This run uses the ASAP7 PDK with modified .lib files. The gates' delay, capacitance and power values were changed, so the results differ from those of the original ASAP7. The other PDK files (.lef, .gds, wire RC) are unchanged.

### src/rtl/result_display_scan.sv
// Keeps a NUM_DIGITS-deep history of OCR results and scans it onto an active-low 7-segment display.
// Optional build macro DISPLAY_GHOST_BLANK_EN blanks the first 2 clocks of every digit slot.
module result_display_scan #(
    parameter int NUM_DIGITS = 4,
    parameter int SCAN_DIV   = 100000
) (
    input  logic                                clk,
    input  logic                                rst,
    input  logic                                result_valid,
    input  logic [3:0]                          result_in,
    input  logic                                clear,
    output logic [NUM_DIGITS-1:0]               an,
    output logic [6:0]                          seg,
    output logic                                dp,
    output logic [$clog2(NUM_DIGITS+1)-1:0]     history_count
);

    localparam int CNT_W  = $clog2(NUM_DIGITS + 1);
    localparam int IDX_W  = $clog2(NUM_DIGITS);
    localparam int SCAN_W = $clog2(SCAN_DIV);

    logic [NUM_DIGITS-1:0] valid_q, valid_d;
    logic [3:0]            code_q [NUM_DIGITS];
    logic [3:0]            code_d [NUM_DIGITS];
    logic [CNT_W-1:0]      count_q, count_d;
    logic [SCAN_W-1:0]     scan_cnt_q, scan_cnt_d;
    logic [IDX_W-1:0]      digit_idx_q, digit_idx_d;
    logic [NUM_DIGITS-1:0] an_q, an_d;
    logic [6:0]            seg_q, seg_d;
    logic                  dp_q, dp_d;
    logic                  scan_wrap;

    function automatic logic [6:0] seg_decode(input logic [3:0] code);
        case (code)
            4'd0:    return 7'h40;
            4'd1:    return 7'h79;
            4'd2:    return 7'h24;
            4'd3:    return 7'h30;
            4'd4:    return 7'h19;
            4'd5:    return 7'h12;
            4'd6:    return 7'h02;
            4'd7:    return 7'h78;
            4'd8:    return 7'h00;
            4'd9:    return 7'h10;
            4'd10:   return 7'h3F;
            default: return 7'h7F;
        endcase
    endfunction

    // History: clear takes effect first so a same-cycle result survives as the only entry.
    always_comb begin
        // NOTE: every always_comb output gets a default first so no path can infer a latch.
        valid_d = valid_q;
        code_d  = code_q;
        count_d = count_q;
        if (clear) begin
            valid_d = '0;
            count_d = '0;
        end
        if (result_valid) begin
            valid_d = {valid_d[NUM_DIGITS-2:0], 1'b1};
            for (int i = NUM_DIGITS - 1; i > 0; i--) begin
                code_d[i] = code_q[i-1];
            end
            code_d[0] = result_in;
            if (count_d != CNT_W'(NUM_DIGITS)) begin
                count_d = count_d + CNT_W'(1);
            end
        end
    end

    always_comb begin
        scan_wrap   = (scan_cnt_q == SCAN_W'(SCAN_DIV - 1));
        scan_cnt_d  = scan_wrap ? '0 : scan_cnt_q + SCAN_W'(1);
        digit_idx_d = digit_idx_q;
        if (scan_wrap) begin
            digit_idx_d = (digit_idx_q == IDX_W'(NUM_DIGITS - 1)) ? '0 : digit_idx_q + IDX_W'(1);
        end
    end

    always_comb begin
        an_d  = ~(NUM_DIGITS'(1) << digit_idx_q);
        seg_d = valid_q[digit_idx_q] ? seg_decode(code_q[digit_idx_q]) : 7'h7F;
        dp_d  = (digit_idx_q == '0) && valid_q[0];
`ifdef DISPLAY_GHOST_BLANK_EN
        if (scan_cnt_q < SCAN_W'(2)) begin
            an_d  = '1;
            seg_d = 7'h7F;
            dp_d  = 1'b0;
        end
`endif
    end

    always_ff @(posedge clk or posedge rst) begin
        if (rst) begin
            // NOTE: sequential state uses non-blocking assignments so every flop samples pre-edge values.
            valid_q     <= '0;
            count_q     <= '0;
            scan_cnt_q  <= '0;
            digit_idx_q <= '0;
            an_q        <= '1;
            seg_q       <= 7'h7F;
            dp_q        <= 1'b0;
        end else begin
            valid_q     <= valid_d;
            count_q     <= count_d;
            scan_cnt_q  <= scan_cnt_d;
            digit_idx_q <= digit_idx_d;
            an_q        <= an_d;
            seg_q       <= seg_d;
            dp_q        <= dp_d;
        end
    end

    // NOTE: the code storage has no reset; the valid bits alone decide whether an entry is shown.
    always_ff @(posedge clk) begin
        code_q <= code_d;
    end

    assign an            = an_q;
    assign seg           = seg_q;
    assign dp            = dp_q;
    assign history_count = count_q;

endmodule

### config.mk
export PLATFORM = asap7
export DESIGN_NAME = result_display_scan
export DESIGN_NICKNAME = d
export VERILOG_FILES = /design/src/rtl/result_display_scan.sv
export SDC_FILE = /design/constraint.sdc
export NUM_CORES = 1
export LEC_CHECK = 0
export BC_NLDM_LIB_FILES = /design/modified/asap7sc7p5t_AO_RVT_FF_nldm_211120.lib /design/modified/asap7sc7p5t_INVBUF_RVT_FF_nldm_220122.lib /design/modified/asap7sc7p5t_OA_RVT_FF_nldm_211120.lib /design/modified/asap7sc7p5t_SIMPLE_RVT_FF_nldm_211120.lib /design/modified/asap7sc7p5t_SEQ_RVT_FF_nldm_220123.lib
export BUFFER_PORTS_ARGS = -buffer_cell BUFx4_ASAP7_75t_R
export CORE_MARGIN = 1
export CORE_UTILIZATION = 60
export CORNER = BC
export DETAILED_ROUTE_END_ITERATION = 7
export PLACE_DENSITY = 0.9
export SYNTH_ARGS = -nofsm -noshare
export SYNTH_HDL_FRONTEND = slang
export SYNTH_SLANG_ARGS = --single-unit
export TNS_END_PERCENT = 100
### constraint.sdc
# times in ps, capacitances in fF
create_clock -name clk -period 290 [get_ports clk]
set_input_delay 14.5 -clock clk [delete_from_list [all_inputs] [get_ports clk]]
set_output_delay 14.5 -clock clk [all_outputs]
set_load 10 [all_outputs]
### asap7_excerpts/config.mk
# Some lines of asap7/config.mk
# A value set with ?= is a default, which the design's own settings replace.
export DONT_USE_CELLS          = *x1p*_ASAP7* *xp*_ASAP7*
export DONT_USE_CELLS          += SDF* ICG*
export PLACE_DENSITY ?= 0.60
export MIN_ROUTING_LAYER       ?= M2
export MIN_CLK_ROUTING_LAYER   ?= M4
export MAX_ROUTING_LAYER       ?= M7
### asap7_excerpts/tech.lef
# Some lines of asap7/lef/asap7_tech_1x_201209.lef
LAYER M1
  TYPE ROUTING ;
  DIRECTION VERTICAL ;
  PITCH 0.036 ;
  WIDTH 0.018 ;
END M1
LAYER M2
  TYPE ROUTING ;
  DIRECTION HORIZONTAL ;
  WIDTH 0.018 ;
  PITCH 0.045 0.036 ;
END M2
LAYER M3
  TYPE ROUTING ;
  DIRECTION VERTICAL ;
  PITCH 0.036 ;
  WIDTH 0.018 ;
END M3
LAYER M4
  TYPE ROUTING ;
  DIRECTION HORIZONTAL ;
  PITCH 0.048 ;
  WIDTH 0.024 ;
END M4
LAYER M5
  TYPE ROUTING ;
  DIRECTION VERTICAL ;
  PITCH 0.048 ;
  WIDTH 0.024 ;
END M5
LAYER M6
  TYPE ROUTING ;
  DIRECTION HORIZONTAL ;
  PITCH 0.064 ;
  WIDTH 0.032 ;
END M6
LAYER M7
  TYPE ROUTING ;
  DIRECTION VERTICAL ;
  PITCH 0.064 ;
  WIDTH 0.032 ;
  TYPE ROUTING ;
  DIRECTION VERTICAL ;
END M7
# Some lines of asap7/lef/asap7sc7p5t_28_R_1x_220121a.lef
SITE asap7sc7p5t
  CLASS CORE ;
  SIZE 0.054 BY 0.270 ;
END asap7sc7p5t
### asap7_excerpts/setRC.tcl
# Some lines of asap7/setRC.tcl
# Resistance in kohm and capacitance in fF, per um of wire. Final timing uses extracted values instead.
set_layer_rc -layer M2 -resistance 4.62311E-02 -capacitance 1.84542E-01
set_layer_rc -layer M3 -resistance 3.63251E-02 -capacitance 1.53955E-01
set_layer_rc -layer M4 -resistance 2.03083E-02 -capacitance 1.89434E-01
set_layer_rc -layer M5 -resistance 1.93005E-02 -capacitance 1.71593E-01
set_layer_rc -layer M6 -resistance 1.18619E-02 -capacitance 1.76146E-01
set_layer_rc -layer M7 -resistance 1.25311E-02 -capacitance 1.47030E-01
set_wire_rc -signal -resistance 3.23151E-02 -capacitance 1.73323E-01
set_wire_rc -clock -resistance 5.13971E-02 -capacitance 1.44549E-01
### asap7_excerpts/modified/cells.lib
/* modified .lib: these are not the original PDK's values */
/* Excerpt of the modified library that the flow read. It holds, for a selection of cell families,
   the type with the most total area after synthesis of run 1. Some cells of the worst setup path
   after layout of run 1 are included. Some of that path's arcs have their delay table, with only
   the index points near the path's slews and loads. The other tables are samples, cut to their
   first index points. All files have the units and conditions of the first. Everything else is left
   out. */
/* /design/modified/asap7sc7p5t_AO_RVT_FF_nldm_211120.lib (modified) */
library (asap7sc7p5t_AO_RVT_FF_nldm_211120) {
  delay_model : table_lookup;
  capacitive_load_unit (1,ff);
  leakage_power_unit : "1pW";
  time_unit : "1ps";
  voltage_unit : "1V";
  input_threshold_pct_fall : 50;
  input_threshold_pct_rise : 50;
  nom_voltage : 0.77;
  output_threshold_pct_fall : 50;
  output_threshold_pct_rise : 50;
  slew_lower_threshold_pct_fall : 10;
  slew_lower_threshold_pct_rise : 10;
  slew_upper_threshold_pct_fall : 90;
  slew_upper_threshold_pct_rise : 90;
  lu_table_template (delay_template_7x7_x1) {
    variable_1 : input_net_transition;
    variable_2 : total_output_net_capacitance;
  }
  cell (AO21x1_ASAP7_75t_R) {
    area : 0.08748;
    leakage_power () {
      value : 87.7562;
    }
    pin (Y) {
      direction : output;
      function : "(A1 * A2) + (B)";
      timing () {
        related_pin : "A1";
        timing_sense : positive_unate;
        timing_type : combinational;
        cell_rise (delay_template_7x7_x1) {
          index_1 ("5, 10, 20");
          index_2 ("0.72, 1.44");
          values ( \
            "10.0905, 11.952", \
            "10.809, 12.6735", \
            "11.9986, 13.8972" \
          );
        }
      }
    }
    pin (A1) {
      direction : input;
      capacitance : 0.830811;
    }
    pin (A2) {
      direction : input;
      capacitance : 0.849792;
    }
    pin (B) {
      direction : input;
      capacitance : 0.85018;
    }
  }
}
/* /design/modified/asap7sc7p5t_INVBUF_RVT_FF_nldm_220122.lib (modified) */
library (asap7sc7p5t_INVBUF_RVT_FF_nldm_211120) {
  lu_table_template (delay_template_7x7_x1) {
    variable_1 : input_net_transition;
    variable_2 : total_output_net_capacitance;
  }
  power_lut_template (power_template_7x7_x1) {
    variable_1 : input_transition_time;
    variable_2 : total_output_net_capacitance;
  }
  cell (BUFx2_ASAP7_75t_R) {
    area : 0.0729;
    leakage_power () {
      value : 77.411;
    }
    pin (Y) {
      direction : output;
      function : "A";
    }
    pin (A) {
      direction : input;
      capacitance : 0.600124;
    }
  }
  cell (BUFx3_ASAP7_75t_R) {
    area : 0.08748;
    pin (Y) {
      direction : output;
      function : "A";
      timing () {
        related_pin : "A";
        timing_sense : positive_unate;
        timing_type : combinational;
        cell_fall (delay_template_7x7_x1) {
          index_1 ("10, 20");
          index_2 ("2.88, 5.76");
          values ( \
            "15.8628, 18.6537", \
            "19.0357, 21.8319" \
          );
        }
      }
    }
    pin (A) {
      direction : input;
      capacitance : 0.721254;
    }
  }
  cell (INVx1_ASAP7_75t_R) {
    area : 0.04374;
    leakage_power () {
      value : 16.9604;
    }
    pin (Y) {
      direction : output;
      function : "!A";
      timing () {
        related_pin : "A";
        timing_sense : negative_unate;
        timing_type : combinational;
        cell_rise (delay_template_7x7_x1) {
          index_1 ("5, 10");
          index_2 ("0.72, 1.44");
          values ( \
            "3.75808, 5.18704", \
            "4.82754, 6.40386" \
          );
        }
      }
      internal_power () {
        related_pin : "A";
        rise_power (power_template_7x7_x1) {
          index_1 ("5, 10");
          index_2 ("0.72, 1.44, 2.88");
          values ( \
            "0.132697, 0.136666, 0.139922", \
            "0.127764, 0.130153, 0.13257" \
          );
        }
      }
    }
    pin (A) {
      direction : input;
      capacitance : 0.663205;
    }
  }
}
/* /design/modified/asap7sc7p5t_OA_RVT_FF_nldm_211120.lib (modified) */
library (asap7sc7p5t_OA_RVT_FF_nldm_211120) {
  lu_table_template (delay_template_7x7_x1) {
    variable_1 : input_net_transition;
    variable_2 : total_output_net_capacitance;
  }
  cell (OA21x2_ASAP7_75t_R) {
    area : 0.10206;
    leakage_power () {
      value : 123.129;
    }
    pin (Y) {
      direction : output;
      function : "(A1 * B) + (A2 * B)";
      timing () {
        related_pin : "A1";
        timing_sense : positive_unate;
        timing_type : combinational;
        cell_rise (delay_template_7x7_x1) {
          index_1 ("5, 10");
          index_2 ("1.44, 2.88");
          values ( \
            "14.8333, 17.2333", \
            "16.2193, 18.6199" \
          );
        }
      }
    }
    pin (A1) {
      direction : input;
      capacitance : 0.896618;
    }
    pin (A2) {
      direction : input;
      capacitance : 0.94031;
    }
    pin (B) {
      direction : input;
      capacitance : 0.922665;
    }
  }
}
/* /design/modified/asap7sc7p5t_SIMPLE_RVT_FF_nldm_211120.lib (modified) */
library (asap7sc7p5t_SIMPLE_RVT_FF_nldm_250407) {
  lu_table_template (delay_template_7x7) {
    variable_1 : input_net_transition;
    variable_2 : total_output_net_capacitance;
  }
  power_lut_template (power_template_7x7) {
    variable_1 : input_transition_time;
    variable_2 : total_output_net_capacitance;
  }
  cell (AND2x2_ASAP7_75t_R) {
    area : 0.08748;
    cell_leakage_power : 64.8865;
    leakage_power () {
      value : 64.8865;
    }
    pin (Y) {
      direction : output;
      function : "(A * B)";
      timing () {
        related_pin : "A";
        timing_sense : positive_unate;
        timing_type : combinational;
        cell_rise (delay_template_7x7) {
          index_1 ("5, 10, 20");
          index_2 ("1.44, 2.88, 5.76");
          values ( \
            "13.0472, 15.2813, 19.1351", \
            "13.9181, 16.15, 19.9987", \
            "15.4723, 17.7161, 21.5762" \
          );
        }
      }
    }
    pin (A) {
      direction : input;
      capacitance : 0.588148;
    }
    pin (B) {
      direction : input;
      capacitance : 0.600091;
    }
  }
  cell (NAND2x1_ASAP7_75t_R) {
    area : 0.08748;
    cell_leakage_power : 66.4507;
    leakage_power () {
      value : 66.4507;
    }
    pin (Y) {
      direction : output;
      function : "(!A) + (!B)";
      timing () {
        related_pin : "A";
        timing_sense : negative_unate;
        timing_type : combinational;
        cell_rise (delay_template_7x7) {
          index_1 ("5, 10, 20");
          index_2 ("0.72, 1.44");
          values ( \
            "9.46103, 11.9038", \
            "11.4607, 13.918", \
            "14.999, 17.9229" \
          );
        }
      }
      internal_power () {
        related_pin : "B";
        rise_power (power_template_7x7) {
          index_1 ("5, 10");
          index_2 ("0.72, 1.44, 2.88");
          values ( \
            "0.378128, 0.413417, 0.445704", \
            "0.344875, 0.375492, 0.411102" \
          );
        }
      }
    }
    pin (A) {
      direction : input;
      capacitance : 1.04661;
    }
    pin (B) {
      direction : input;
      capacitance : 1.04813;
    }
  }
  cell (NOR2x1_ASAP7_75t_R) {
    area : 0.08748;
    cell_leakage_power : 37.157;
    leakage_power () {
      value : 37.157;
    }
    pin (Y) {
      direction : output;
      function : "(!A * !B)";
      timing () {
        related_pin : "B";
        timing_sense : negative_unate;
        timing_type : combinational;
        cell_rise (delay_template_7x7) {
          index_1 ("10, 20");
          index_2 ("0.72, 1.44, 2.88");
          values ( \
            "5.36605, 6.88397, 9.66936", \
            "6.65669, 8.68882, 11.9489" \
          );
        }
      }
    }
    pin (A) {
      direction : input;
      capacitance : 1.59058;
    }
    pin (B) {
      direction : input;
      capacitance : 1.61212;
    }
  }
  cell (OR2x2_ASAP7_75t_R) {
    area : 0.08748;
    cell_leakage_power : 101.459;
    leakage_power () {
      value : 101.459;
    }
    pin (Y) {
      direction : output;
      function : "(A) + (B)";
    }
    pin (A) {
      direction : input;
      capacitance : 0.556895;
    }
    pin (B) {
      direction : input;
      capacitance : 0.554881;
    }
  }
  cell (OR3x4_ASAP7_75t_R) {
    area : 0.13122;
    pin (Y) {
      direction : output;
      function : "(A) + (B) + (C)";
      timing () {
        related_pin : "C";
        timing_sense : positive_unate;
        timing_type : combinational;
        cell_fall (delay_template_7x7) {
          index_1 ("10, 20, 40");
          index_2 ("2.88, 5.76");
          values ( \
            "39.3191, 43.1113", \
            "41.2031, 44.9952", \
            "44.9142, 48.6964" \
          );
        }
      }
    }
    pin (A) {
      direction : input;
      capacitance : 0.634814;
    }
    pin (B) {
      direction : input;
      capacitance : 0.594911;
    }
    pin (C) {
      direction : input;
      capacitance : 0.623006;
    }
  }
  cell (OR5x1_ASAP7_75t_R) {
    area : 0.11664;
    pin (Y) {
      direction : output;
      function : "(A) + (B) + (C) + (D) + (E)";
      timing () {
        related_pin : "E";
        timing_sense : positive_unate;
        timing_type : combinational;
        cell_fall (delay_template_7x7) {
          index_1 ("20, 40");
          index_2 ("0.72, 1.44, 2.88");
          values ( \
            "37.8541, 41.4042, 47.1781", \
            "40.5171, 44.0838, 49.8636" \
          );
        }
      }
    }
    pin (A) {
      direction : input;
      capacitance : 0.55032;
    }
    pin (B) {
      direction : input;
      capacitance : 0.506804;
    }
    pin (C) {
      direction : input;
      capacitance : 0.50486;
    }
    pin (D) {
      direction : input;
      capacitance : 0.505254;
    }
    pin (E) {
      direction : input;
      capacitance : 0.5448;
    }
  }
  cell (OR5x2_ASAP7_75t_R) {
    area : 0.13122;
    pin (Y) {
      direction : output;
      function : "(A) + (B) + (C) + (D) + (E)";
      timing () {
        related_pin : "C";
        timing_sense : positive_unate;
        timing_type : combinational;
        cell_fall (delay_template_7x7) {
          index_1 ("20, 40");
          index_2 ("1.44, 2.88, 5.76, 11.52");
          values ( \
            "44.495, 48.5047, 54.9167, 65.2439", \
            "48.4294, 52.4287, 58.8375, 69.1942" \
          );
        }
      }
    }
    pin (A) {
      direction : input;
      capacitance : 0.550245;
    }
    pin (B) {
      direction : input;
      capacitance : 0.506867;
    }
    pin (C) {
      direction : input;
      capacitance : 0.504937;
    }
    pin (D) {
      direction : input;
      capacitance : 0.504817;
    }
    pin (E) {
      direction : input;
      capacitance : 0.545531;
    }
  }
  cell (TIEHIx1_ASAP7_75t_R) {
    area : 0.04374;
    cell_leakage_power : 0.934034;
    leakage_power () {
      value : 0.934034;
    }
    pin (H) {
      direction : output;
      function : "1";
    }
  }
  cell (XNOR2x2_ASAP7_75t_R) {
    area : 0.16038;
    cell_leakage_power : 104.968;
    leakage_power () {
      value : 104.968;
    }
    pin (Y) {
      direction : output;
      function : "(A * B) + (!A * !B)";
      timing () {
        related_pin : "B";
        timing_sense : non_unate;
        timing_type : combinational;
        cell_rise (delay_template_7x7) {
          index_1 ("5, 10, 20, 40");
          index_2 ("1.44, 2.88");
          values ( \
            "20.2804, 22.5535", \
            "21.748, 24.0141", \
            "24.3823, 26.647", \
            "27.984, 30.251" \
          );
        }
      }
    }
    pin (A) {
      direction : input;
      capacitance : 1.58007;
    }
    pin (B) {
      direction : input;
      capacitance : 1.48094;
    }
  }
}
/* /design/modified/asap7sc7p5t_SEQ_RVT_FF_nldm_220123.lib (modified) */
library (asap7sc7p5t_SEQ_RVT_FF_nldm_220123) {
  lu_table_template (delay_template_7x7) {
    variable_1 : input_net_transition;
    variable_2 : total_output_net_capacitance;
  }
  power_lut_template (passive_power_template_7x1) {
    variable_1 : input_transition_time;
  }
  cell (DFFASRHQNx1_ASAP7_75t_R) {
    area : 0.37908;
    leakage_power () {
      value : 139.19;
    }
    pin (QN) {
      direction : output;
      function : "IQN";
      timing () {
        related_pin : "CLK";
        timing_sense : non_unate;
        timing_type : rising_edge;
        cell_fall (delay_template_7x7) {
          index_1 ("20, 40, 80, 160");
          index_2 ("2.88, 5.76, 11.52");
          values ( \
            "57.742, 68.6249, 86.1766", \
            "62.4175, 73.3092, 90.8717", \
            "68.6458, 79.5326, 97.1138", \
            "76.7827, 87.6614, 105.216" \
          );
        }
      }
    }
    pin (CLK) {
      direction : input;
      capacitance : 0.689318;
      internal_power () {
        when : "(!D * !RESETN * !SETN * !QN)";
        rise_power (passive_power_template_7x1) {
          index_1 ("5, 10");
          values ( \
            "0.42816, 0.421965" \
          );
        }
      }
    }
    pin (D) {
      direction : input;
      capacitance : 0.854098;
    }
    pin (RESETN) {
      direction : input;
      capacitance : 1.09999;
    }
    pin (SETN) {
      direction : input;
      capacitance : 1.59531;
    }
    ff (IQN,IQNN) {
      clear : "!SETN";
      clocked_on : "CLK";
      next_state : "!D";
      preset : "!RESETN";
    }
  }
}
# results with the modified .lib
# Yosys cells after proc, flatten, opt, wreduce, memory -nomap -nowiden
# Memory sizes are Yosys's and may differ from the RTL's.
# Cells that the tools add are included.
dict set report word_totals {
  regBits 54
  romBits 112
  inputBits 8
  out_inout_bits 15
  wordCells 40
  n_memories 1
}
dict set report classes {
  addsub 3
  order_cmp 2
  eq_ne 3
  shifts 1
  mux 13
  n_bitwise 2
  reduce_logical 3
}
# name words word_bits read_ports rd_clocked_by_memory_dff wr line
set mem_list {}
lappend mem_list {{(no name shown)} 16 7 1 0 0 34} ;# case (code)
# operator count
set ops {}
lappend ops {{17-bit by 1-bit adder with 17-bit output (second input constant)} 1}
lappend ops {{17-bit == test (second input constant)} 1}
lappend ops {{17-bit 2-to-1 mux} 1}
lappend ops {{4-bit 2-to-1 mux} 4}
lappend ops {{3-bit 2-to-1 mux} 3}
lappend ops {{4-bit binary-select mux with 2-bit select} 1}
lappend ops {{7-bit 2-to-1 mux} 1}
lappend ops {{4-bit NOT} 1}
lappend ops {{1-bit by 2-bit << shifter with 4-bit output (first input constant)} 1}
lappend ops {{3-bit by 1-bit adder with 3-bit output (second input constant)} 1}
lappend ops {{3-bit >= comparator (second input constant)} 1}
lappend ops {{2-bit by 3-bit < comparator with 1-bit output (second input constant)} 1}
lappend ops {{3-bit != test (second input constant)} 1}
lappend ops {{2-bit NOT with 3-bit output} 1}
lappend ops {{2-bit by 1-bit adder with 2-bit output (second input constant)} 1}
lappend ops {{1-bit binary-select mux with 2-bit select} 1}
lappend ops {{2-bit == test (second input constant)} 1}
lappend ops {{2-bit logical NOT} 1}
lappend ops {{2-bit 2-to-1 mux} 1}
lappend ops {{2-bit nonzero test} 1}
lappend ops {{1-bit logical AND} 1}
lappend ops {{1-bit 2-to-1 mux} 1}

# Logic depth before layout (Yosys ltp)
# Gate-level depths: netlist of run 1.
# An unclocked memory read counts as a cell.
dict set report logic_depth {
  word_depth 6
  mapped_depth 6
  depth_no_buf 5
}

# Worst setup path before layout of run 1
# OpenSTA, ideal clock, no wires.
dict set report synth_timing {
  path_kind {reg-to-reg}
  from {register scan_cnt_q[0]}
  to {register scan_cnt_q[16]}
  setup_ps 16.4
  t_arrival_ps 253.9
  t_required_ps 273.6
  path_slack_ps 19.7
  stages_incl_launch_ff 7
  path_buffers 1
  synth_period_minus_slack_ps 270.3
  cell_sequence {DFFASRHQNx1 -> OR5x2 -> OR5x1 -> BUFx3 -> OR5x1 -> XOR2x2 -> AND2x4}
}
dict set report synth_between {
  elab_chain_len 2
  elab_cells_between_ends 3
  cone_classes {add/sub (1); eq/ne (1); mux (1)}
}
# item line
set synth_rtl {}
lappend synth_rtl {{from (decl)} 26} ;# logic [SCAN_W-1:0] scan_cnt_q, scan_cnt_d;
lappend synth_rtl {{from (signal assigned)} 107} ;# scan_cnt_q <= scan_cnt_d;
lappend synth_rtl {{17-bit by 1-bit adder with 17-bit output or 17-bit == test (tied branches)} {74, 73}}
lappend synth_rtl {{17-bit 2-to-1 mux (*)} 74} ;# scan_cnt_d = scan_wrap ? '0 : scan_cnt_q + SCAN_W'(1);
lappend synth_rtl {{net scan_cnt_d[16]} 26}
# The timed path passes the listed nets; every way through them passes the cells marked *.
# A chain may end at the register's enable or synchronous reset.

# Worst setup path in the final report of run 1
dict set report layout_timing {
  from {register scan_cnt_q[2]}
  to {register scan_cnt_q[12]}
}
# The elaborated chain is that of the path after synthesis.

# The excerpt's cells in the synthesized netlist of run 1
# cell count area_um2
set synth_cell_usage {}
lappend synth_cell_usage {DFFASRHQNx1 38 14.405}
lappend synth_cell_usage {NAND2x1 29 2.537}
lappend synth_cell_usage {INVx1 36 1.575}
lappend synth_cell_usage {OA21x2 13 1.327}
lappend synth_cell_usage {AO21x1 15 1.312}
lappend synth_cell_usage {XNOR2x2 8 1.283}
lappend synth_cell_usage {AND2x2 11 0.962}
lappend synth_cell_usage {NOR2x1 11 0.962}
lappend synth_cell_usage {BUFx2 9 0.656}
lappend synth_cell_usage {OR2x2 7 0.612}
lappend synth_cell_usage {OR3x4 2 0.262}
lappend synth_cell_usage {OR5x1 2 0.233}
lappend synth_cell_usage {OR5x2 1 0.131}
lappend synth_cell_usage {BUFx3 1 0.087}
lappend synth_cell_usage {TIEHIx1 1 0.044}
lappend synth_cell_usage {{types not in the excerpt (17)} 68 11.314}
lappend synth_cell_usage {{all cells} 252 37.704}

# Slew, load and delay along the final worst setup path of run 1
# Extracted parasitics: loads include the wires, and delays are computed at the effective capacitance, not at the whole load.
dict set report layout_launch {
  path_kind {reg-to-reg}
  launch_clock_arrival_ps 49.4
}
# cell pins edge_in_out wire_delay_in_ps input_transition_ps load_cap_fF arc_delay_ps t_out_ps
set layout_arcs {}
lappend layout_arcs {DFFASRHQNx1 CLK->QN rise->fall 0.0 47.5 3.42 65.5 114.9}
lappend layout_arcs {OR5x2 C->Y fall->fall 0.2 34.2 4.01 53.7 168.7}
lappend layout_arcs {OR5x1 E->Y fall->fall 0.3 24.1 1.45 41.9 210.9}
lappend layout_arcs {BUFx3 A->Y fall->fall 0.1 17.5 5.29 20.2 231.3}
lappend layout_arcs {OR3x4 C->Y fall->fall 0.8 13.5 3.86 41.2 273.3}
lappend layout_arcs {NOR2x1 B->Y fall->rise 0.2 17.3 1.58 8.4 281.9}
lappend layout_arcs {XNOR2x2 B->Y rise->rise 0.1 12.0 1.00 21.6 303.6}
dict set report layout_capture {
  t_arrival_ps 303.7
  t_required_ps 325.6
  path_slack_ps 21.9
}

# results with the modified .lib
==> metrics.md, run 1 <==
| Metric | Value |
|---|---|
| Arr. time, crit path | `around 300 ps` |
| CTS tree | `done` |
| Die X | `~9.9 µm` |
| Total GRT Usage | `under 10%` |
| Placed cell areas | `between 40 and 50 µm²` |
| Largest net degree at the start of global routing | `30` |
| Mapped Cells | `about 250` |
| Final Net Count | `between 300 and 400` |
| Initial drt markers | `20` |
| Ys flop type | `DFFASRHQNx1` |
| Async SR Flop Fraction | `70.37%` |
| FF-to-FF Start | `scan_cnt_q[2]` |
| Gr ovfl total | `0` |
| Synth Register Bits | `54` |
| Fmax | `about 3700 MHz` |
| First-pass GRT wire length | `901 µm` |
| M2 Resource Use GR | `between 10% and 20%` |
| Slew at the pin with the worst max-slew slack | `about 120 ps` |
| Rel. slew slack | `about three fifths` |
| Final TNS setup | `0 ps` |
| DP HPWL | `~400 µm` |
| GR Util M3 | `around 14%` |
| Initial Util | `61.08%` |
| Area growth syn-to-layout | `20.30%` |
| FF-to-FF setup slack | `22 ps` |
| Worst Hold Class | `primary input to flop` |
| Synthesized area | `37.70 µm²` |
| Crit path required time | `326 ps` |
| Final Non-Filler Cells | `between 300 and 400` |
| FF-to-FF End | `scan_cnt_q[12]` |
| GPL Wtd Cong | `about 0.57` |
| CP startpoint kind | `flop` |
| Leakage power | `~0.020 µW` |
| Critical path class | `flop to flop` |
| Worst Path Max Fanout | `5` |
| Via Count | `between 2k and 2.5k` |
| Final ANT Viol Nets | `0` |
| Worst reg2reg path depth | `6` |
| Vias in the first global route | `2185` |
| Clk_skew | `~7 ps` |
| CP startpoint | `scan_cnt_q[2]` |
| Most instantiated cells after synthesis | `DFFASRHQNx1 (38), INVx1 (36), NAND2x1 (29), DFFHQNx1 (16), AO21x1 (15)` |
| Fraction of layout cells with a size suffix above 1 | `between 30% and 40%` |
| FP Rows | `29` |
| Dpl cells | `365` |
| Setup-failing EPs final | `0` |
| Skew-Pair Late Insertion Delay | `roughly 50 ps` |
| # diodes | `0` |
| Fillers | `approximately 290` |
| Max Slew Vio Count | `0` |
| Final hold vios | `0` |
| RSZ-0062 raised after global routing | `no` |
| Cell with the most instances after synthesis | `DFFASRHQNx1` |
| Die Footprint | `98.55 µm²` |
| Post-CTS Setup Bufs | `0` |
| Routing usage on M4 | `under 10%` |
| Residual DRC | `0` |
| Core box area | `a little over 60 µm²` |
| Post-route cell area | `about 45 µm²` |
| Hold Path Stages | `5` |
| CTS H-tree lvls | `2` |
| Total number of yosys warnings | `1` |
| CP Capture Type | `flop` |
| I/O Pins | `23` |
| Synth Area per Inst | `approximately 0.15 µm²` |
| Num CTS Buffers | `5` |
| Sequential fraction of the synthesis area | `~51%` |
| Synth area leaders | `DFFASRHQNx1 (38%), DFFHQNx1 (12%), NAND2x1 (6.7%)` |
| Critical path capture point | `scan_cnt_q[12]` |
| Root Buffer | `BUFx2` |
| Max clock buf depth | `2` |
| Detailed Routing Iterations Pass 1 | `4` |
| Peak VDD IR | `4.799 mV` |
| Chip height | `9.927 µm` |
| Post_cts resized | `0` |
| Clk sinks | `54` |
| Yosys top cell area share | `between 30% and 40%` |
| Min cycle time layout | `~270 ps` |
| Routed WL per cell | `1.344 µm` |
| CTS clk-pin slew, worst paths | `between 40 and 50 ps` |
| Via density | `~5.9` |
| Total Power | `approximately 640 µW` |
| Status | `finished clean` |
| PD cells | `roughly 14000 nW/µm²` |
| # Max-Cap Violations | `0` |
| Buffers on Ports | `22` |
| Area leader, netlist | `DFFASRHQNx1` |
| Final WL | `about 530 µm` |
| Global route hottest layer | `M2` |
| Synth unique cells | `32` |
| Post-route clock period utilization | `between 90% and 100%` |
## worst min path at each step
| stage | slack [ps] | start | endpoint |
|---|---|---|---|
| 4_1_cts | 7 | clear | valid_q[0] |
| 6_report | 8 | clear | valid_q[0] |
| 2_1_floorplan | 8 | clear | history_count[1] |
| 3_3_place_gp | 28 | clear | history_count[1] |
| 3_5_place_dp | 29 | clear | history_count[1] |
| 5_1_grt | 6 | clear | valid_q[0] |
## state kept, by name, indices dropped and copies added, names as in the netlist
signal	cells
scan_cnt_q	17
code_q	16
history_count	3
an	4
digit_idx_q	2
valid_q	4
seg	7
dp	1
## layout make-up
class	count	area (µm²)	area share (%)
Multi-Input combinational cell	151	16.27	35.87
Clock inverter	3	0.5103	1.125
Clock buffer	5	0.3645	0.8036
Sequential cell	54	19.07	42.04
Inverter	36	1.575	3.472
Tie cell	38	1.662	3.664
Timing Repair Buffer	47	4.214	9.290
Tap cell	58	1.691	3.729
## kinds of logic after synthesis
logic type	count (synthesis)	synth area share (%)
compound gates	54	16.71
xor+xnor	12	5.104
buf+inv	46	6.148
flops	54	50.58
other cells	1	0.1160
simple gates	85	21.35
## power by group
group / leakage (µW) / internal, µW / total [µW] / switching (µW)
registers: 0.00482 / 312 / 326 / 14.4
clock network: 0.000341 / 43.1 / 164 / 121
logic: 0.0149 / 71.9 / 152 / 79.9
total: 0.0200 / 427 / 642 / 215
## worst max-delay path, stage by stage (launching register included)
cell	delay (ps)
DFFASRHQNx1	65
OR5x2	54
OR5x1	42
BUFx3	20
OR3x4	41
NOR2x1	8
XNOR2x2	22
## repair_timing
action                     4_1_cts  5_1_grt
hold endpoints to repair        19        0
setup endpoints to repair        0        0
hold buffers                    19        0
## per-layer routing
layer | vias to the layer above | wire, µm
M7 | - | 0
M6 | 0 | 0
M5 | 0 | 11
M4 | 14 | 47
M3 | 109 | 272
M2 | 1264 | 195
M1 | 943 | -
## cell usage in the layout, fill, tap and decap left out, types with 6 or more instances in the layout
cell         instances
AND2x2              11
AO21x1              15
BUFx2               24
BUFx4               22
DFFASRHQNx1         38
DFFHQNx1            16
INVx1               36
NAND2x1             29
NOR2x1              11
OA211x2             10
OA21x2              13
OR2x2                7
OR4x1                6
TIEHIx1             38
XNOR2x2              8
## stage by stage
| stage | setup WS (ps) | hold slack (ps) | utilization (%) |
|---|---|---|---|
| 3_3_place_gp | 36.31 | 27.92 | 69.82 |
| 5_1_grt | 16.94 | 6.489 | 73.48 |
| 2_1_floorplan | 19.71 | 7.639 | - |
| 6_report | 21.86 | 7.629 | 73.48 |
| 3_5_place_dp | 32.56 | 28.57 | 69.82 |
| 4_1_cts | 22.90 | 6.773 | 73.48 |
Power figures use the tool's default switching activity.
==> run 2, diff against run 1 <==
==> constraint.sdc (replaced) <==
# times in ps, capacitances in fF
create_clock -name clk -period 290 [get_ports clk]
set_input_delay 58 -clock clk [delete_from_list [all_inputs] [get_ports clk]]
set_output_delay 58 -clock clk [all_outputs]
set_load 10 [all_outputs]
# results with the modified .lib
==> metrics.md, run 2 (synthesized netlist as in run 1, its figures left out) <==
| Metric | Value |
|---|---|
| Setup-failing EPs final | `0` |
| # diodes | `0` |
| I/O Pins | `23` |
| Initial Util | `roughly three fifths` |
| Total Power | `between 600 and 700 µW` |
| DP HPWL | `slightly above 400 µm` |
| Status | `finished clean` |
| Post-route clock period utilization | `92.41%` |
| Placed cell areas | `~43 µm²` |
| FP Rows | `29` |
| First-pass GRT wire length | `around 880 µm` |
| Most frequent cells in the layout | `DFFASRHQNx1 (38), TIEHIx1 (38), INVx1 (36)` |
| RSZ-0062 raised after global routing | `no` |
| Largest Register | `scan_cnt_q` |
| Final worst slack | `around 22 ps` |
| DRT M2 WL | `between 150 and 200 µm` |
| Fillers | `306` |
| CTS H-tree lvls | `2` |
| Detailed Routing Iterations Pass 1 | `4` |
| Area growth syn-to-layout | `16.74%` |
| Final hold vios | `0` |
| Gr ovfl total | `0` |
| Vias in the first global route | `2095` |
| Post-CTS Setup Bufs | `0` |
| Peak VDD IR | `3.168 mV` |
| Critical path class | `flop to flop` |
| Routed WL per cell | `between 1 and 1.5 µm` |
| Comb pwr share | `a little under a quarter` |
| Slew at the pin with the worst max-slew slack | `roughly 140 ps` |
| FF-to-FF Start | `scan_cnt_q[2]` |
| Final Net Count | `~320` |
| Die Footprint | `between 90 and 100 µm²` |
| Clock power share | `between 20 and 25%` |
| Core box area | `61.73 µm²` |
| Final ANT Viol Nets | `0` |
| Initial drt markers | `47` |
| CP Capture Type | `flop` |
| GPL Wtd Cong | `0.5799` |
| Residual DRC | `0` |
| Sequential fraction of design power | `52.3%` |
| Hold_sp | `clear` |
| Skew-Pair Late Insertion Delay | `a little under 50 ps` |
| Min cycle time layout | `about 270 ps` |
| Setup WS pre-CTS | `between 30 and 40 ps` |
| Via density | `slightly below 6` |
| Final TNS setup | `0 ps` |
| Largest net degree at the start of global routing | `30` |
| Worst Hold Class | `primary input to flop` |
| Via Count | `between 2k and 2.5k` |
| Die X | `a little under 10 µm` |
| CTS tree | `done` |
| PD cells | `14140 nW/µm²` |
| Largest register FFs | `17` |
| Worst hold slack | `~14 ps` |
| Clk sinks | `54` |
| Crit path required time | `~320 ps` |
| Buffers on Ports | `22` |
| M3 routed WL | `267 µm` |
| CTS clk-pin slew, worst paths | `about 44 ps` |
| Arr. time, crit path | `between 300 and 400 ps` |
| Num CTS Buffers | `5` |
| Final WL | `around 520 µm` |
| Sw Pwr | `approximately 200 µW` |
| Multi-input logic area | `16.27 µm²` |
| Max Slew Vio Count | `0` |
| Fmax | `approximately 3700 MHz` |
| Max clock buf depth | `2` |
| CP startpoint kind | `flop` |
| CP startpoint | `scan_cnt_q[2]` |
| Total GRT Usage | `under 10%` |
| Sw Share | `~33%` |
| M4 Wirelength | `between 40 and 50 µm` |
| Post-route cell area | `between 40 and 50 µm²` |
| Fraction of layout cells with a size suffix above 1 | `31.65%` |
| Internal power | `about 420 µW` |
| # hold bufs at CTS | `0` |
| Post_cts resized | `0` |
| Rel. slew slack | `a little under three fifths` |
| # Max-Cap Violations | `0` |
| FF/Latch Area | `19.07 µm²` |
| Leakage power | `~0.019 µW` |
| Chip height | `approximately 10 µm` |
| Root Buffer | `BUFx2` |
| Worst Path Max Fanout | `5` |
| Clk_skew | `roughly 6.6 ps` |
==> run 2: cell types whose count changed in the layout (fill, tap and decap cells not counted) <==
cell,before,now
CKINVDCx5p33,0,1
BUFx2,24,6
INVx3,0,1
CKINVDCx8,1,0
BUFx3,5,6
INVx4,1,0
INVx5,1,0
==> run 2: metal layers <==
metal / GRT usage, % / part of all wire, %
M7: 0 / 0
M4: 2.771 / 9.0
M2: 14.63 / 38
M5: 1.682 / 1.5
M3: 14.13 / 51
M6: 0 / 0
==> run 2: power by group through the flow <==
stage / registers, µW / logic, µW / clock network, µW
4_1_cts: 325 / 144 / 155
3_5_place_dp: 334 / 144 / 0
6_report: 325 / 144 / 153
2_1_floorplan: 332 / 119 / 0
5_1_grt: 327 / 148 / 162
3_3_place_gp: 334 / 142 / 0
==> run 2: through the flow <==
step,cells,utilization [%]
after CTS,374,71.30
after global routing,374,71.30
after global placement,366,69.96
final,374,71.30
after detailed placement,366,69.96
after floorplan,289,-
==> run 2: layout make-up <==
cell class	count	share of cell area (%)
timing repair buffer	29	6.625
clock inverter	2	0.8943
clock buffer	6	0.9937
sequential	54	43.33
multi-input combinational	151	36.97
tap	58	3.842
tie	38	3.776
inverter	36	3.577
==> run 2: worst max-delay path, stage by stage, from the launching register on <==
cell and delay [ps]:
DFFASRHQNx1 65, OR5x2 54, OR5x1 42, BUFx3 20, OR3x4 41, NOR2x1 9, XNOR2x2 22
==> run 2: path summary, 6_finish.rpt <==
path / end / slack, ps / cells after the start
worst max-delay path: scan_cnt_q[12] / 22 / 6
worst min-delay path: valid_q[0] / 14 / 2
worst max register to register: scan_cnt_q[12] / 22 / 6
worst min register to register: code_q[0] / 45 / 1
max in group asynchronous: dp / 187 / 3
min in group asynchronous: valid_q[0] / 30 / 2
==> run 3, diff against run 2 <==
Settings changed: CORE_UTILIZATION 60 to 45, PLACE_DENSITY 0.9 to 0.73.
# results with the modified .lib
==> metrics.md, run 3 (synthesized netlist as in run 1, its figures left out) <==
| Metric | Value |
|---|---|
| Gr ovfl total | `0` |
| Routing usage on M4 | `1.927%` |
| Fraction of layout cells with a size suffix above 1 | `about a third` |
| Max clock buf depth | `2` |
| Post_cts resized | `0` |
| Routed WL per cell | `1.325 µm` |
| Clk sinks | `between 50 and 60` |
| Initial Util | `about 46%` |
| CP startpoint | `scan_cnt_q[2]` |
| Final ANT Viol Nets | `0` |
| Die Footprint | `roughly 120 µm²` |
| Detailed Routing Iterations Pass 1 | `3` |
| I/O Pins | `23` |
| FP Rows | `33` |
| CTS H-tree lvls | `2` |
| Largest net degree at the start of global routing | `30` |
| Die X | `11.15 µm` |
| # Max-Cap Violations | `0` |
| Worst hold slack | `about 13 ps` |
| Min cycle time layout | `~270 ps` |
| Max Slew Vio Count | `0` |
| Largest Register | `scan_cnt_q` |
| Chip height | `roughly 11 µm` |
| Root Buffer | `BUFx2` |
| Setup-failing EPs final | `0` |
| Buffers on Ports | `22` |
| Setup WS pre-CTS | `around 34 ps` |
| Most frequent cells in the layout | `DFFASRHQNx1 (38), TIEHIx1 (38), INVx1 (36)` |
| Final worst slack | `between 20 and 25 ps` |
| CP startpoint kind | `flop` |
| Final WL | `just over 500 µm` |
| Largest register FFs | `17` |
| Post-CTS Setup Bufs | `0` |
| Leakage power | `roughly 0.019 µW` |
| # diodes | `0` |
| First-pass GRT wire length | `868 µm` |
| Critical path class | `flop to flop` |
| Initial drt markers | `70` |
| Via Count | `approximately 2.2k` |
| Fmax | `between 3000 and 4000 MHz` |
| Final hold vios | `0` |
| Post-route clock period utilization | `between 90 and 100%` |
| Global route hottest layer | `M2` |
| Residual DRC | `0` |
| RSZ-0062 raised after global routing | `no` |
| Hold_sp | `clear` |
| Total GRT Usage | `5.267%` |
| CP Capture Type | `flop` |
| Crit path required time | `324 ps` |
| Area growth syn-to-layout | `16.63%` |
| Worst Hold Class | `primary input to flop` |
| Worst Path Max Fanout | `5` |
| CTS clk-pin slew, worst paths | `between 40 and 50 ps` |
| Clk_skew | `7.179 ps` |
| Rel. slew slack | `~58%` |
| GR Util M3 | `between 10 and 15%` |
| Core box area | `between 80 and 90 µm²` |
| Total Power | `slightly above 600 µW` |
| Final Net Count | `323` |
| Skew-Pair Late Insertion Delay | `50 ps` |
| Slew at the pin with the worst max-slew slack | `134.9 ps` |
| Status | `finished clean` |
| Vias in the first global route | `approximately 2k` |
| # hold bufs at CTS | `0` |
| FF-to-FF Start | `scan_cnt_q[2]` |
| PD cells | `approximately 14000 nW/µm²` |
| M2 Resource Use GR | `roughly an eighth` |
| DP HPWL | `383.8 µm` |
| Peak VDD IR | `~3.6 mV` |
| Num CTS Buffers | `5` |
| GPL Wtd Cong | `about 0.55` |
| Arr. time, crit path | `about 300 ps` |
| CTS tree | `done` |
| Via density | `5.678` |
| Final TNS setup | `0 ps` |
==> run 3: cell types whose count changed in the layout (fill, tap and decap cells not counted), sizes merged <==
cell	before	now
CKINVDC	1	0
INV	37	38
==> run 3: path summary, 6_finish.rpt <==
check	to	slack, ps	cells past startpoint
max in group asynchronous	scan_cnt_q[10]	175	3
setup reg to reg	scan_cnt_q[12]	22	6
hold / removal	history_count[1]	13	2
hold reg to reg	code_q[0]	45	1
setup / recovery	scan_cnt_q[12]	22	6
min in group asynchronous	scan_cnt_q[8]	32	2
==> run 3: critical path: stages, from the launching register on <==
cell and delay (ps):
DFFASRHQNx1 65, OR5x2 53, OR5x1 42, BUFx3 20, OR3x4 41, NOR2x1 8
XNOR2x2 21
==> run 3: per-stage QoR <==
stage | util, % | area (µm²) | cells
global placement | 53.33 | 43.36 | 374
detailed placement | 53.33 | 43.36 | 374
floorplan | - | 39.32 | 289
finish | 54.08 | 43.97 | 382
global route | 54.08 | 43.97 | 382
CTS | 54.08 | 43.97 | 382
==> run 3: power breakdown <==
part	total (µW)	switching [µW]	internal [µW]
Sequential	325	14.3	311
Clock	154	111	43.0
Combinational	143	77.6	65.1
Total	622	203	419
==> run 3: layout make-up <==
type / count / area, µm²
Clock buffer: 6 / 0.4374
Sequential cell: 54 / 19.07
Timing Repair Buffer: 29 / 2.858
Inverter: 36 / 1.575
Multi-Input combinational cell: 151 / 16.27
Tap cell: 66 / 1.925
Tie cell: 38 / 1.662
Fill cell: 431 / 37.34
Clock inverter: 2 / 0.1750
==> run 3: layer usage <==
layer / vias to the layer above / wire (µm)
M3: 69 / 240
M2: 1183 / 220
M1: 907 / -
M6: 0 / 0
M5: 0 / 9
M4: 10 / 35
M7: - / 0
